$ cat src/rtl/decoder_onehot_seq.sv
// Registered one-hot decoder with DIRECT (loaded select) and SCAN (dwell-timed
// round-robin) modes. Define DECODER_ACTIVE_LOW_OUT_EN for an active-low y_out.
module decoder_onehot_seq #(
  parameter int unsigned SEL_WIDTH   = 3,
  parameter int unsigned DWELL_WIDTH = 8
) (
  input  logic                      clk_in,
  input  logic                      rst_n_in,
  input  logic                      enable_in,
  input  logic                      mode_in,
  input  logic                      load_in,
  input  logic [SEL_WIDTH-1:0]      sel_in,
  input  logic [DWELL_WIDTH-1:0]    dwell_in,
  input  logic [SEL_WIDTH-1:0]      scan_last_in,
  output logic [(2**SEL_WIDTH)-1:0] y_out,
  output logic [SEL_WIDTH-1:0]      idx_out,
  output logic                      valid_out,
  output logic                      wrap_out
);

  localparam int unsigned OUT_WIDTH = 2 ** SEL_WIDTH;

`ifdef DECODER_ACTIVE_LOW_OUT_EN
  localparam logic [OUT_WIDTH-1:0] Y_INACTIVE = '1;
`else
  localparam logic [OUT_WIDTH-1:0] Y_INACTIVE = '0;
`endif

  typedef enum logic [1:0] {
    ST_IDLE,
    ST_DIRECT,
    ST_SCAN
  } state_t;

  state_t                 state_q, state_nxt;
  logic [SEL_WIDTH-1:0]   idx_q, idx_nxt;
  logic [DWELL_WIDTH-1:0] cnt_q, cnt_nxt;
  logic                   wrap_nxt;
  logic [OUT_WIDTH-1:0]   onehot_nxt;
  logic [OUT_WIDTH-1:0]   y_nxt;

  always_ff @(posedge clk_in or negedge rst_n_in) begin
    if (!rst_n_in) begin
      state_q   <= ST_IDLE;
      idx_q     <= '0;
      cnt_q     <= '0;
      y_out     <= Y_INACTIVE;
      valid_out <= 1'b0;
      wrap_out  <= 1'b0;
    end else begin
      state_q   <= state_nxt;
      idx_q     <= idx_nxt;
      cnt_q     <= cnt_nxt;
      y_out     <= y_nxt;
      valid_out <= (state_nxt != ST_IDLE);
      wrap_out  <= wrap_nxt;
    end
  end

  always_comb begin
    state_nxt = ST_IDLE;
    idx_nxt   = idx_q;
    cnt_nxt   = '0;
    wrap_nxt  = 1'b0;

    if (enable_in) begin
      state_nxt = mode_in ? ST_SCAN : ST_DIRECT;
    end

    unique case (state_nxt)
      ST_IDLE: begin
        idx_nxt = idx_q;
      end
      ST_DIRECT: begin
        if (load_in) begin
          idx_nxt = sel_in;
        end
      end
      ST_SCAN: begin
        if (state_q != ST_SCAN) begin
          idx_nxt = '0;
        end else if (cnt_q >= dwell_in) begin
          // >= keeps the position finite if dwell_in is lowered below the count
          if (idx_q >= scan_last_in) begin
            idx_nxt  = '0;
            wrap_nxt = 1'b1;
          end else begin
            idx_nxt = idx_q + SEL_WIDTH'(1);
          end
        end else begin
          cnt_nxt = cnt_q + DWELL_WIDTH'(1);
        end
      end
      default: begin
        idx_nxt = idx_q;
      end
    endcase
  end

  always_comb begin
    onehot_nxt = '0;
    y_nxt      = Y_INACTIVE;
    if (state_nxt != ST_IDLE) begin
      onehot_nxt[idx_nxt] = 1'b1;
`ifdef DECODER_ACTIVE_LOW_OUT_EN
      y_nxt = ~onehot_nxt;
`else
      y_nxt = onehot_nxt;
`endif
    end
  end

  assign idx_out = idx_q;

endmodule

$ cat config.mk
export PLATFORM = asap7
export DESIGN_NAME = decoder_onehot_seq
export DESIGN_NICKNAME = d
export VERILOG_FILES = /design/src/rtl/decoder_onehot_seq.sv
export SDC_FILE = /design/constraint.sdc
export NUM_CORES = 1
export LEC_CHECK = 0
export ABC_CLOCK_PERIOD_IN_PS = 380
export BUFFER_PORTS_ARGS = -buffer_cell BUFx2_ASAP7_75t_R
export CORE_ASPECT_RATIO = 0.9
export CORE_MARGIN = 2
export CORE_UTILIZATION = 54
export CORNER = TC
export CTS_CLUSTER_DIAMETER = 40
export DETAILED_ROUTE_END_ITERATION = 10
export GPL_TIMING_DRIVEN = 0
export PLACE_DENSITY = 0.8
export SLEW_MARGIN = 20
export SYNTH_ARGS = -nofsm -noshare
export SYNTH_HDL_FRONTEND = slang
export SYNTH_SLANG_ARGS = --single-unit
$ cat constraint.sdc
# times in ps, capacitances in fF
create_clock -name clk_in -period 380 [get_ports clk_in]
set_clock_uncertainty 20 [all_clocks]
set_input_delay 38 -clock clk_in [delete_from_list [all_inputs] [get_ports clk_in]]
set_output_delay 38 -clock clk_in [all_outputs]
set_load 0.5 [all_outputs]
$ cat asap7_excerpts/config.mk
# Some lines of asap7/config.mk
# The design's config.mk overrides what is set with ?=.
export DONT_USE_CELLS          = *x1p*_ASAP7* *xp*_ASAP7*
export DONT_USE_CELLS          += SDF* ICG*
export IO_PLACER_H             ?= M4
export IO_PLACER_V             ?= M5
export PLACE_DENSITY ?= 0.60
export MIN_ROUTING_LAYER       ?= M2
export MIN_CLK_ROUTING_LAYER   ?= M4
export MAX_ROUTING_LAYER       ?= M7
$ cat asap7_excerpts/tech.lef
# Some lines of asap7/lef/asap7_tech_1x_201209.lef
LAYER M1
  TYPE ROUTING ;
  DIRECTION VERTICAL ;
  PITCH 0.036 ;
  WIDTH 0.018 ;
END M1
LAYER M2
  TYPE ROUTING ;
  DIRECTION HORIZONTAL ;
  WIDTH 0.018 ;
  PITCH 0.045 0.036 ;
END M2
LAYER M3
  TYPE ROUTING ;
  DIRECTION VERTICAL ;
  PITCH 0.036 ;
  WIDTH 0.018 ;
END M3
LAYER M4
  TYPE ROUTING ;
  DIRECTION HORIZONTAL ;
  PITCH 0.048 ;
  WIDTH 0.024 ;
END M4
LAYER M5
  TYPE ROUTING ;
  DIRECTION VERTICAL ;
  PITCH 0.048 ;
  WIDTH 0.024 ;
END M5
LAYER M6
  TYPE ROUTING ;
  DIRECTION HORIZONTAL ;
  PITCH 0.064 ;
  WIDTH 0.032 ;
END M6
LAYER M7
  TYPE ROUTING ;
  DIRECTION VERTICAL ;
  PITCH 0.064 ;
  WIDTH 0.032 ;
  TYPE ROUTING ;
  DIRECTION VERTICAL ;
END M7
# Some lines of asap7/lef/asap7sc7p5t_28_R_1x_220121a.lef
SITE asap7sc7p5t
  CLASS CORE ;
  SIZE 0.054 BY 0.270 ;
END asap7sc7p5t
$ cat asap7_excerpts/setRC.tcl
# Some lines of asap7/setRC.tcl
# kohm/um and fF/um, for estimates until the routed wires are extracted.
set_layer_rc -layer M2 -resistance 4.62311E-02 -capacitance 1.84542E-01
set_layer_rc -layer M3 -resistance 3.63251E-02 -capacitance 1.53955E-01
set_layer_rc -layer M4 -resistance 2.03083E-02 -capacitance 1.89434E-01
set_layer_rc -layer M5 -resistance 1.93005E-02 -capacitance 1.71593E-01
set_layer_rc -layer M6 -resistance 1.18619E-02 -capacitance 1.76146E-01
set_layer_rc -layer M7 -resistance 1.25311E-02 -capacitance 1.47030E-01
set_wire_rc -signal -resistance 3.23151E-02 -capacitance 1.73323E-01
set_wire_rc -clock -resistance 5.13971E-02 -capacitance 1.44549E-01
$ cat asap7_excerpts/cells.lib
/* Excerpt of the cell library that the flow read, with its values unchanged. It holds, for a
   selection of cell families, the type with the most instances after synthesis of the first run.
   Some cells of the worst setup path after synthesis of the first run are included. Delay tables
   are given for some arcs of that path. Where several tables fit an arc's edges, the slowest sets
   its delay; tables that set no delay on this path are left out. The other tables are samples, cut
   to their first index points. All files have the units and conditions of the first. Other cells,
   attributes and tables are omitted. */
/* asap7/lib/NLDM/asap7sc7p5t_INVBUF_RVT_TT_nldm_220122.lib.gz */
library (asap7sc7p5t_INVBUF_RVT_TT_nldm_211120) {
  delay_model : table_lookup;
  capacitive_load_unit (1,ff);
  leakage_power_unit : "1pW";
  time_unit : "1ps";
  voltage_unit : "1V";
  nom_temperature : 25;
  nom_voltage : 0.7;
  operating_conditions (PVT_0P7V_25C) {
    process : 1;
    temperature : 25;
    voltage : 0.7;
  }
  lu_table_template (delay_template_7x7_x1) {
    variable_1 : input_net_transition;
    variable_2 : total_output_net_capacitance;
  }
  cell (BUFx6f_ASAP7_75t_R) {
    area : 0.1458;
    pin (Y) {
      direction : output;
      function : "A";
      timing () {
        related_pin : "A";
        timing_sense : positive_unate;
        timing_type : combinational;
        cell_fall (delay_template_7x7_x1) {
          index_1 ("5, 10, 20, 40, 80, 160, 320");
          index_2 ("2.88, 5.76, 11.52, 23.04, 46.08, 92.16, 184.32");
          values ( \
            "15.8558, 18.1043, 21.8641, 28.5753, 41.4033, 66.7055, 117.228", \
            "17.6858, 19.9362, 23.7036, 30.4251, 43.2495, 68.5685, 119.083", \
            "21.2604, 23.4789, 27.2467, 33.9522, 46.7578, 72.028, 122.543", \
            "27.2737, 29.6023, 33.501, 40.2615, 53.0502, 78.4474, 128.971", \
            "35.5785, 38.1133, 42.1747, 49.1103, 61.9839, 87.2891, 137.748", \
            "46.8189, 49.6562, 54.0969, 61.3466, 74.2953, 99.6163, 150.213", \
            "62.2754, 65.5446, 70.569, 78.3292, 91.6669, 116.761, 167" \
          );
        }
      }
    }
    pin (A) {
      direction : input;
      capacitance : 1.20287;
    }
  }
  cell (INVx1_ASAP7_75t_R) {
    area : 0.04374;
    leakage_power () {
      value : 51.1588;
    }
    pin (Y) {
      direction : output;
      function : "!A";
    }
    pin (A) {
      direction : input;
      capacitance : 0.619928;
    }
  }
}
/* asap7/lib/NLDM/asap7sc7p5t_SEQ_RVT_TT_nldm_220123.lib */
library (asap7sc7p5t_SEQ_RVT_TT_nldm_220123) {
  power_lut_template (passive_power_template_7x1) {
    variable_1 : input_transition_time;
  }
  cell (DFFASRHQNx1_ASAP7_75t_R) {
    area : 0.37908;
    leakage_power () {
      value : 288.555;
    }
    pin (QN) {
      direction : output;
      function : "IQN";
    }
    pin (CLK) {
      direction : input;
      capacitance : 0.462899;
      internal_power () {
        when : "(!D * !RESETN * !SETN * !QN)";
        rise_power (passive_power_template_7x1) {
          index_1 ("5, 10");
          values ( \
            "0.267014, 0.264108" \
          );
        }
      }
    }
    pin (D) {
      direction : input;
      capacitance : 0.561679;
    }
    pin (RESETN) {
      direction : input;
      capacitance : 0.73979;
    }
    pin (SETN) {
      direction : input;
      capacitance : 1.07945;
    }
    ff (IQN,IQNN) {
      clear : "!SETN";
      clocked_on : "CLK";
      next_state : "!D";
      preset : "!RESETN";
    }
  }
}
/* asap7/lib/NLDM/asap7sc7p5t_SIMPLE_RVT_TT_nldm_211120.lib.gz */
library (asap7sc7p5t_SIMPLE_RVT_TT_nldm_211120) {
  lu_table_template (delay_template_7x7_x1) {
    variable_1 : input_net_transition;
    variable_2 : total_output_net_capacitance;
  }
  power_lut_template (power_template_7x7_x1) {
    variable_1 : input_transition_time;
    variable_2 : total_output_net_capacitance;
  }
  cell (AND3x1_ASAP7_75t_R) {
    area : 0.08748;
    leakage_power () {
      value : 100.76;
    }
    pin (Y) {
      direction : output;
      function : "(A * B * C)";
      internal_power () {
        related_pin : "C";
        rise_power (power_template_7x7_x1) {
          index_1 ("5, 10, 20");
          index_2 ("0.72, 1.44, 2.88");
          values ( \
            "0.0961498, 0.100344, 0.104852", \
            "0.092988, 0.09699, 0.101525", \
            "0.0883267, 0.0919577, 0.0942104" \
          );
        }
      }
    }
    pin (A) {
      direction : input;
      capacitance : 0.589755;
    }
    pin (B) {
      direction : input;
      capacitance : 0.553015;
    }
    pin (C) {
      direction : input;
      capacitance : 0.55229;
    }
  }
  cell (NAND2x1_ASAP7_75t_R) {
    area : 0.08748;
    leakage_power () {
      value : 91.2355;
    }
    pin (Y) {
      direction : output;
      function : "(!A) + (!B)";
    }
    pin (A) {
      direction : input;
      capacitance : 0.990183;
    }
    pin (B) {
      direction : input;
      capacitance : 0.990331;
    }
  }
  cell (XNOR2x1_ASAP7_75t_R) {
    area : 0.17496;
    pin (Y) {
      direction : output;
      function : "(A * B) + (!A * !B)";
      timing () {
        related_pin : "A";
        timing_sense : positive_unate;
        timing_type : combinational;
        when : "B";
        cell_fall (delay_template_7x7_x1) {
          index_1 ("5, 10, 20, 40, 80, 160, 320");
          index_2 ("0.72, 1.44, 2.88, 5.76, 11.52, 23.04, 46.08");
          values ( \
            "17.6996, 19.9394, 24.0637, 32.0966, 48.2442, 80.7502, 145.909", \
            "19.3918, 21.6212, 25.8281, 33.9543, 50.0417, 82.5506, 147.715", \
            "22.6639, 24.9484, 29.152, 37.3107, 53.5036, 86.0182, 151.183", \
            "27.9816, 30.2574, 34.5572, 42.8573, 59.1928, 91.6525, 156.847", \
            "35.312, 37.8061, 42.2731, 50.5731, 66.8038, 99.382, 164.512", \
            "45.2438, 47.9869, 52.6594, 61.1154, 77.5503, 110.139, 175.076", \
            "58.4098, 61.5383, 66.6368, 75.4158, 91.9182, 124.48, 189.388" \
          );
        }
      }
    }
    pin (A) {
      direction : input;
      capacitance : 1.51956;
    }
    pin (B) {
      direction : input;
      capacitance : 1.51635;
    }
  }
}
After elaboration in Yosys (flattened, before gate mapping)

Index checks and enable logic that the tools add are counted.

Magnitude comparators: 4
$add $sub $neg: 2
Div/mod/pow operators: 0
$mul: 0
Mux-type cells: 17
Reductions and logical operators: 2
Shift operators: 0
Bitwise operators: 0
Equal/unequal tests: 3

Operators with widths:

| kind                                                        | number |
|---|---|
| two-way mux 8 bit                                           | 4 |
| two-way mux 3 bit                                           | 4 |
| adder 8 x 1 -> 8 bit (second input constant)                | 1 |
| >= comparator 8 bit                                         | 1 |
| one-hot mux 3 bit (2 select lines)                          | 1 |
| two-way mux 1 bit                                           | 5 |
| less-than comparator 3 x 4 -> 1 bit (second input constant) | 1 |
| two-way mux 2 bit                                           | 2 |
| adder 3 x 1 -> 3 bit (second input constant)                | 1 |
| demux 1 bit (select 3 bit)                                  | 1 |
| >= comparator 3 x 1 -> 1 bit (second input constant)        | 1 |
| >= comparator 3 bit                                         | 1 |
| == test 2 x 1 -> 1 bit (second input constant)              | 1 |
| == test 2 bit (second input constant)                       | 1 |
| != test 2 bit (second input constant)                       | 1 |
| nonzero test 2 bit                                          | 1 |
| logical AND 1 bit                                           | 1 |

Bits in latches: 0
Bits of input ports: 19
Word-level logic and storage cells: 34
Memories: 0
Output and inout port bits: 13
Bits in writable memories: 0
Bits in registers: 23
Memory bits (read-only): 0

Logic depth before layout (Yosys ltp)

Gate-level depths: netlist of the first run.

Depth after elaboration: 10
Depth in mapped cells: 8
Depth with buffers taken out: 7

Worst setup path before layout of the first run

No wires, ideal clock.

Path type: register to register
From: register cnt_q[4]
To: register y_out[4]
Cell stages (with the launch flop): 9
Setup time: 22.4 ps
Required time: 337.6 ps
Setup slack: 31.9 ps
Path buffers: 1
Period minus slack after synthesis: 348.1 ps
Arrival: 305.7 ps
Cell sequence: DFFASRHQNx1 XNOR2x1 OR5x1 AO21x1 BUFx6f AO21x1 AO32x2 INVx4 AND4x2

Word-level cells in the longest chain between the ends: 9
Elaborated cells between the ends (all ways): 10
Classes of those cells: order compare: 3; mux: 6; reduce/logical: 1

Ends and longest elaborated chain:

| what                                                                                                      | line | text |
|---|---|---|
| start, declared                                                                                           | 37   | `logic [DWELL_WIDTH-1:0] cnt_q, cnt_nxt;` |
| start signal, assigned                                                                                    | 53   | `cnt_q <= cnt_nxt;` |
| >= comparator 8 bit *                                                                                     | 82   | `end else if (cnt_q >= dwell_in) begin` |
| two-way mux 3 bit *                                                                                       | 82   |  |
| two-way mux 3 bit *                                                                                       | 80   | `if (state_q != ST_SCAN) begin` |
| one-hot mux 3 bit (2 select lines) *                                                                      | 70   | `unique case (state_nxt)` |
| named net idx_nxt[2]                                                                                      | 36   | `logic [SEL_WIDTH-1:0] idx_q, idx_nxt;` |
| less-than comparator 3 x 4 -> 1 bit (implied by the code) or >= comparator 3 x 1 -> 1 bit (tied branches) | 104  | `onehot_nxt[idx_nxt] = 1'b1;` |
| logical AND 1 bit (implied by the code)                                                                   | 104  |  |
| two-way mux 1 bit (implied by the code)                                                                   | 104  |  |
| demux 1 bit (select 3 bit) *                                                                              | 104  |  |
| two-way mux 8 bit *                                                                                       | 103  | `if (state_nxt != ST_IDLE) begin` |
| named net y_nxt[4]                                                                                        | 40   | `logic [OUT_WIDTH-1:0] y_nxt;` |
| end signal, assigned                                                                                      | 54   | `y_out <= y_nxt;` |
| end, declared                                                                                             | 15   | `output logic [(2**SEL_WIDTH)-1:0] y_out,` |

The timed path passes the listed nets; every way through them passes the cells marked *.

Worst setup path after layout of the first run

Same ends and word-level chain as after synthesis.

The excerpt's cells in the synthesized netlist of the first run

Cells by type:

| library cell     | number | total area (sq um) |
|---|---|---|
| DFFASRHQNx1      | 23     | 8.719 |
| INVx1            | 17     | 0.744 |
| AND3x1           | 16     | 1.400 |
| NAND2x1          | 9      | 0.787 |
| XNOR2x1          | 3      | 0.525 |
| BUFx6f           | 1      | 0.146 |
| other types (27) | 57     | 6.444 |
| total            | 126    | 18.764 |

Worst setup path after synthesis of the first run, arc by arc

No wires, ideal clock.

Path type: register to register
Launch clock arrival: 0.0 ps

Arc by arc:

| library cell | timing arc | edge in and out | slew at the input (ps) | fanout | load capacitance (fF) | arc delay (ps) |
|---|---|---|---|---|---|---|
| DFFASRHQNx1  | CLK->QN    | rise->fall      | 0.0                    | 5      | 4.20                  | 71.6 |
| XNOR2x1      | A->Y       | fall->fall      | 46.5                   | 1      | 0.51                  | 28.5 |
| OR5x1        | E->Y       | fall->fall      | 13.8                   | 1      | 0.57                  | 46.3 |
| AO21x1       | B->Y       | fall->fall      | 15.0                   | 1      | 1.20                  | 25.4 |
| BUFx6f       | A->Y       | fall->fall      | 13.0                   | 8      | 6.08                  | 21.2 |
| AO21x1       | A1->Y      | fall->fall      | 11.6                   | 1      | 0.46                  | 20.6 |
| AO32x2       | A3->Y      | fall->fall      | 8.2                    | 5      | 4.52                  | 45.7 |
| INVx4        | A->Y       | fall->rise      | 25.0                   | 5      | 2.80                  | 12.0 |
| AND4x2       | D->Y       | rise->rise      | 13.1                   | 1      | 0.56                  | 34.4 |

Arrival: 305.7 ps
Required time: 337.6 ps
Setup slack: 31.9 ps

==> reports/qor.yml, run 1 <==
outcome: "completed"
leakagePower_nw: 17.1
finish.net_count: 209
wl_per_cell_microns: 1.54
finalSetupViolations: 0
grt_max_degree: 24
grt_usage: 0.0453
fin_crit_sh: 0.973
multi_input_area_sq_um: 8.82
hold_viol_final: 0
tritoncts: "built"
vdd.ir_drop.worst_v: 0.00173
max_slew.worst_pin.slew_ps: 97.5
crit_fanout: 8
die_y_microns: 9.59
hpwlAfterDp_microns: 288
yosysUniqueCellTypes: 33
avgSynthCellArea_sq_um: 0.149
synth_warnings: 1
cp.arrival_ps: 383
gp_congestion: 0.486
first_pass_iters: 2
finalSetupTns_ps: 0
synth-async-reset-ratio: 1.00
cts_buffers: 3
rsz0062_at_grt: "no"
final_core_util: 0.722
yosysTopAreaCell: "DFFASRHQNx1"
seq_area_sq_um: 8.72
ioPinCount: 32
grt-ovfl-total: 0
drv_slew: 0
ant_nets: 0
clk_latency_ps: 49
h-tree-depth: 1
clock_sinks: 23
synth_common_cells: "DFFASRHQNx1, INVx1, AND3x1, NAND2x1, AND2x2"
diodes: 0
start_util: 0.564
wirelength_microns: 352
synth_top_cells_by_area: "DFFASRHQNx1, AND3x1, NAND2x1"
required_ps: 393
end_kind: "flop"
dieArea_sq_um: 98.0
io_buffers: 31
max_slew_margin: 0.695
hp-class: "in2reg"
crit_type: "reg2reg"
via_per_inst: 5.78
area_growth_pct: 28.0
grt_pass1_vias: 1287
drive_above_1_share: 0.392
synthCells: 126
synth-seq-cells: 23
drv_cap: 0
path_clk_slew_ps: 37
grt_pass1_wl_microns: 567
rr_worst_depth: 8
core_sq_um: 33.2
ys.flop_type: "DFFASRHQNx1"
root_buffer: "BUFx2"
drt_iter0_markers: 50
clock.fmax_ghz: 2.70
cp-start-kind: "flop"
syn_area_sq_um: 18.8
yosysMostFrequentCell: "DFFASRHQNx1"
fill_cells: 194
yosys.area.top_type_share: 0.465
powerDensity_nw_per_um2: 4630
num_vias: 1324
chipWidth_microns: 10.2
whs_path_depth: 3
yosysSeqAreaShare: 0.465
postCtsResizedCells: 0
clk_path_buf_depth: 2
core.rowCount: 20
layout_min_cycle_time_ps: 370
drc: 0
r2r_setup_slack_ps: 10
-- placed cells by master, fill, tap and decap left out, types with 2 or more instances in the layout --
cell / netlist / final
NAND2x1: 9 / 9
AO21x1: 5 / 5
OA22x2: 3 / 3
AO22x1: 3 / 3
XNOR2x1: 3 / 3
MAJx2: 2 / 2
INVx1: 17 / 17
DFFASRHQNx1: 23 / 23
AO211x2: 2 / 2
XOR2x2: 2 / 2
OR2x2: 5 / 5
AND4x1: 4 / 4
BUFx2: 1 / 41
AND3x1: 16 / 16
AND2x2: 8 / 8
TIEHIx1: 1 / 23
OAI21x1: 2 / 2
OR3x1: 3 / 3
AND4x2: 3 / 3
-- through the flow --
stage                     setup slack, ps  power [W]  cell area [sq um]  hold WS, ps  std cells
after floorplan                      31.9  0.0000621               19.7        -3.16        148
after global placement               19.3  0.0000707               23.2         27.2        219
after detailed placement             15.8  0.0000711               23.2         26.8        219
after CTS                            10.2   0.000112               24.0         2.29        229
after global routing                 2.92   0.000115               24.0        0.760        229
final                                10.1   0.000111               24.0         2.81        229
-- area by class of cell --
class / count / area share
Sequential cell: 23 / 0.363
Buffer: 2 / 0.00911
Inverter: 20 / 0.0401
Tie cell: 23 / 0.0419
Timing Repair Buffer: 37 / 0.112
Clock buffer: 4 / 0.0176
Tap cell: 40 / 0.0486
Multi-Input combinational cell: 80 / 0.367
-- state kept, by name, indices dropped and copies added (netlist names) --
name       flops
cnt_q          8
idx_out        3
state_q        2
valid_out      1
wrap_out       1
y_out          8
-- per-layer routing --
| layer | vias up | GRT usage | wire length, microns |
|---|---|---|---|
| M1 | 527 | - | - |
| M2 | 707 | 0.0920 | 128 |
| M3 | 61 | 0.0887 | 168 |
| M4 | 29 | 0.0157 | 26 |
| M5 | 0 | 0.0266 | 29 |
| M6 | 0 | 0 | 0 |
| M7 | - | 0 | 0 |
-- power breakdown --
group,leakage [nW],switching [W],internal (W),total (W)
clock,0.512,0.0000214,0.0000192,0.0000406
combinational,13.2,0.0000129,0.0000107,0.0000236
sequential,3.39,0.00000187,0.0000450,0.0000469
total,17.1,0.0000362,0.0000749,0.000111
-- cell families after synthesis --
logic type | count (synthesis) | synth area share
other cells | 1 | 0.00233
buf+inv | 22 | 0.0629
xor+xnor | 5 | 0.0451
compound gates | 20 | 0.145
flops | 23 | 0.465
fa+ha+maj | 2 | 0.0140
simple gates | 53 | 0.267
-- worst paths after layout --
kind                            startpoint         end
worst max-delay path              cnt_q[4]    y_out[4]
worst min-delay path               mode_in  state_q[1]
worst min register to register  idx_out[0]  idx_out[0]
min in group asynchronous         rst_n_in    y_out[3]
max in group asynchronous         rst_n_in    cnt_q[5]
worst max register to register    cnt_q[4]    y_out[4]
-- worst max-delay path: stages (launching register included) --
cell and delay (ps):
DFFASRHQNx1 86, XNOR2x1 30, OR5x1 48, AO21x1 27, BUFx6f 22, AO21x1 22
AO32x2 48, INVx4 14, AND4x2 35
-- repair_timing --
item	4_1_cts	5_1_grt
setup buffers	0	0
hold buffers	6	0
hold endpoints to repair	26	0
(Power assumes the default switching activity.)
==> run 2: changes to the inputs <==
Settings changed: BUFFER_PORTS_ARGS -buffer_cell BUFx2_ASAP7_75t_R to default, CORE_MARGIN 2 to 0.5, CORE_UTILIZATION 54 to 62, DONT_BUFFER_PORTS from default to 1.
==> reports/qor.yml, run 2 (synthesis gave the netlist of run 1 again) <==
outcome: "completed"
core.rowCount: 19
drv_slew: 0
cts_buffers: 3
slowest_delay_ps: 82
dp.cells: 186
die_y_microns: 6.22
stdcell_area_sq_um: 22.1
ioPinCount: 32
final_cell_mix: "DFFASRHQNx1, TIEHIx1, INVx1, AND3x1, BUFx2"
finish.net_count: 183
hp-class: "in2async"
drt_iter0_markers: 30
num_vias: 1229
clock.fmax_ghz: 2.73
fin_crit_sh: 0.966
required_ps: 392
area_growth_pct: 17.6
leakagePower_nw: 14.9
finalSetupTns_ps: 0
grt_pass1_vias: 1181
first_pass_iters: 3
stdcell_count: 201
grt-ovfl-total: 0
postCtsResizedCells: 0
start_util: 0.639
hpwlAfterDp_microns: 230
grt_max_degree: 24
clock_sinks: 23
switching_share: 0.321
clock_power_share: 0.382
end_kind: "flop"
grt_pass1_wl_microns: 483
crit_fanout: 8
h-tree-depth: 1
io_buffers: 0
gp_congestion: 0.506
crit_chain: "XNOR2x1 > OR5x1 > AO21x1 > BUFx6f > AO21x1 > AO32x2 > INVx4 > AND4x2"
chipWidth_microns: 6.80
layout_min_cycle_time_ps: 367
clk_latency_ps: 48
via_per_inst: 6.11
setup_ws_ps: 13.1
fill_cells: 168
cp_top_family: "compound AO/OA/AOI/OAI gates"
tritoncts: "built"
dieArea_sq_um: 42.3
p_switching_w: 0.0000339
wl_m2_microns: 107
drive_above_1_share: 0.294
core_sq_um: 29.4
max_slew.worst_pin.slew_ps: 95.3
pre_cts_slack_ps: 16.1
cp.arrival_ps: 379
path_clk_slew_ps: 38
hold_viol_final: 0
final_core_util: 0.752
routed-wl-m3_microns: 140
powerDensity_nw_per_um2: 4780
wl_m4_microns: 31
crit_type: "reg2reg"
cp-start-kind: "flop"
grt_usage: 0.0959
diodes: 0
vdd.ir_drop.worst_v: 0.00378
drv_cap: 0
placed_area_sq_um: 20.8
critPathMostFrequentCell: "AO21x1"
finalSetupViolations: 0
drc: 0
ant_nets: 0
power.share.sequential: 0.445
clk_path_buf_depth: 2
crit_slowest_cell: "DFFASRHQNx1"
combPwrFrac: 0.173
worst-path-buf-inv: 2
max_slew_margin: 0.702
root_buffer: "BUFx2"
wl_per_cell_microns: 1.47
rsz0062_at_grt: "no"
wirelength_microns: 296
p_int_w: 0.0000716
run 2: worst paths after layout:
check / start / endpoint / slack (ps) / depth (start not counted)
max reg2reg: cnt_q[7] / y_out[4] / 13 / 8
min in group clk_in: mode_in / state_q[0] / 10 / 4
min reg2reg: idx_out[0] / idx_out[0] / 52 / 1
min: rst_n_in / idx_out[2] / 7 / 3
max in group asynchronous: rst_n_in / cnt_q[3] / 305 / 3
max: cnt_q[7] / y_out[4] / 13 / 8
run 2: area by class of cell:
class,count,area (sq um),area share
clock buffer,4,0.423,0.0192
buffer,2,0.219,0.00991
timing repair buffer,11,0.816,0.0370
sequential,23,8.72,0.395
multi-input combinational,80,8.82,0.400
tap,38,1.11,0.0502
tie,23,1.01,0.0456
inverter,20,0.962,0.0436
run 2: power groups by stage:
stage | sequential (W) | combinational [W] | clock [W]
final | 0.0000469 | 0.0000183 | 0.0000403
after global routing | 0.0000471 | 0.0000194 | 0.0000428
after CTS | 0.0000469 | 0.0000181 | 0.0000409
after detailed placement | 0.0000486 | 0.0000150 | 0
after global placement | 0.0000485 | 0.0000149 | 0
after floorplan | 0.0000483 | 0.0000138 | 0
run 2: worst min-delay path, stage by stage:
cell	delay (ps)
BUFx2	13
BUFx2	16
BUFx2	48
run 2: layer usage:
layer	vias up	part of all wire	GRT usage
M1	476	-	-
M2	648	0.36	0.220
M3	82	0.47	0.188
M4	23	0.10	0.0303
M5	0	0.057	0.0388
M6	0	0	0
M7	-	0	0
run 2: timing repair:
| action | in CTS | in global routing |
|---|---|---|
| hold buffers | 9 | 1 |
| setup buffers | 0 | 1 |
| endpoints found under the hold margin | 31 | 1 |
| setup endpoints to repair | 0 | 1 |
run 2: metrics by stage:
stage	hold slack (ps)	total power, W
6_report	6.77	0.000105
5_1_grt	6.70	0.000109
4_1_cts	0.518	0.000106
3_5_place_dp	-2.89	0.0000636
3_3_place_gp	-2.87	0.0000634
2_1_floorplan	-3.16	0.0000621
==> run 3: changes to the inputs <==
Settings changed: ABC_AREA from default to 1.
==> reports/qor.yml, run 3 <==
holdBufCountCts: 16
synth-async-reset-ratio: 1.00
synth_top_cells_by_area: "DFFASRHQNx1, NOR2x1, OAI21x1"
stdcell_count: 245
clock_sinks: 23
ioPinCount: 32
synth_common_cells: "INVx1, NOR2x1, DFFASRHQNx1, NAND2x1, OAI21x1"
grt_pass1_wl_microns: 604
multi_input_area_sq_um: 10.8
clk_latency_ps: 50
switching_share: 0.392
io_buffers: 0
grt_max_degree: 24
yosysUniqueCellTypes: 27
dieArea_sq_um: 47.1
dp.cells: 225
die_y_microns: 6.56
synth_comb_area_leader: "simple AND/OR/NAND/NOR gates"
fill_cells: 180
seq_area_sq_um: 8.72
yosys.area_share.simple: 0.268
whs_path_depth: 3
root_buffer: "BUFx2"
synthCells: 163
p_switching_w: 0.0000433
finalSetupViolations: 0
h-tree-depth: 1
clk_path_buf_depth: 2
drt_iter0_markers: 16
yosysTopAreaCell: "DFFASRHQNx1"
ant_nets: 0
fin_crit_sh: 0.952
pre_cts_slack_ps: 19.1
num_vias: 1442
chipWidth_microns: 7.18
diodes: 0
drv_slew: 0
layout_min_cycle_time_ps: 362
combPwrFrac: 0.270
max_slew_margin: 0.691
path_clk_slew_ps: 43
crit_type: "reg2reg"
stdcell_area_sq_um: 24.9
clock_power_share: 0.300
finish.net_count: 225
postCtsResizedCells: 0
synthAdderAreaFrac: 0.00684
wl_per_cell_microns: 1.45
post_cts.repair.setup_buffers: 0
max_slew.worst_pin.slew_ps: 98.9
area_growth_pct: 16.9
vdd.ir_drop.worst_v: 0.00179
drc: 0
crit_fanout: 6
yosysSeqAreaShare: 0.409
first_pass_iters: 3
final_cell_mix: "INVx1, NOR2x1, DFFASRHQNx1, TIEHIx1, BUFx2"
end_kind: "flop"
via_per_inst: 5.89
final_common_cell: "INVx1"
synth-xor-area-share: 0.0458
start_util: 0.647
power.share.sequential: 0.430
hp-class: "in2reg"
rsz0062_at_grt: "no"
hold_viol_final: 0
placed_area_sq_um: 23.4
core_sq_um: 33.0
powerDensity_nw_per_um2: 4430
grt_pass1_vias: 1460
cp.arrival_ps: 375
drive_above_1_share: 0.229
final_core_util: 0.756
yosys.area.top_type_share: 0.409
outcome: "completed"
syn_area_sq_um: 21.3
drv_cap: 0
finalSetupTns_ps: 0
rr_worst_depth: 9
avgSynthCellArea_sq_um: 0.131
setup_ws_ps: 18.3
gp_congestion: 0.535
grt-ovfl-total: 0
p_int_w: 0.0000670
grt_usage: 0.105
synth_compound_area_frac: 0.185
synth-seq-cells: 23
yosysMostFrequentCell: "INVx1"
cp-start-kind: "flop"
tritoncts: "built"
core.rowCount: 20
ys.flop_type: "DFFASRHQNx1"
required_ps: 393
wirelength_microns: 355
hpwlAfterDp_microns: 267
leakagePower_nw: 16.3
cts_buffers: 3
synth_warnings: 1
clock.fmax_ghz: 2.76
[run 3: layout make-up]
cell class,count,share of cell area
well taps,40,0.0468
plain buffers,4,0.0135
flip-flops and latches,23,0.350
tie cells,23,0.0404
inverters,32,0.0579
clock buffers,3,0.00878
multi-input cells,103,0.432
repair buffers,16,0.0468
clock inverters,1,0.00351
[run 3: power by group through the flow]
stage | registers (W) | clock network [W] | logic [W]
2_1_floorplan | 0.0000490 | 0 | 0.0000227
3_3_place_gp | 0.0000491 | 0 | 0.0000242
3_5_place_dp | 0.0000492 | 0 | 0.0000245
4_1_cts | 0.0000474 | 0.0000335 | 0.0000295
5_1_grt | 0.0000475 | 0.0000355 | 0.0000315
6_report | 0.0000474 | 0.0000331 | 0.0000298
[run 3: routing by layer]
layer  track usage  vias up  share of wire  routed length [microns]
M7               0        -              0                        0
M6               0        0              0                        0
M5          0.0484        0          0.065                       23
M4          0.0319       27          0.079                       28
M3           0.240       78           0.55                      197
M2           0.194      775           0.30                      107
M1               -      562              -                        -
[run 3: logic make-up after synthesis]
group | after synthesis
xor gates and xnor gates | 6
AOI/OAI and AO/OA | 34
buffers and inverters | 36
and+or+nand+nor | 62
other | 1
adders and majority gates | 1
DFF | 23
[run 3: path summary, 6_finish.rpt]
kind / from / endpoint / slack, ps
worst max-delay path: cnt_q[4] / y_out[0] / 18
worst min-delay path: sel_in[0] / idx_out[0] / 3
worst max register to register: cnt_q[4] / y_out[0] / 18
worst min register to register: idx_out[0] / idx_out[0] / 50
max in group asynchronous: rst_n_in / cnt_q[7] / 305
min in group asynchronous: rst_n_in / cnt_q[3] / 7
[run 3: stage by stage]
step,power [W],hold slack [ps]
global placement,0.0000733,-2.86
finish,0.000110,2.53
floorplan,0.0000717,-3.16
CTS,0.000111,1.15
detailed placement,0.0000737,-2.94
global route,0.000114,1.16
[run 3: critical path, stage by stage (launching register included)]
cell         delay (ps)
DFFASRHQNx1          88
XOR2x2               46
NAND2x2              11
NOR2x2               15
INVx2                 9
OAI21x1              35
AOI21x1              28
AOI21x1              46
NAND2x2              26
NOR2x1               16
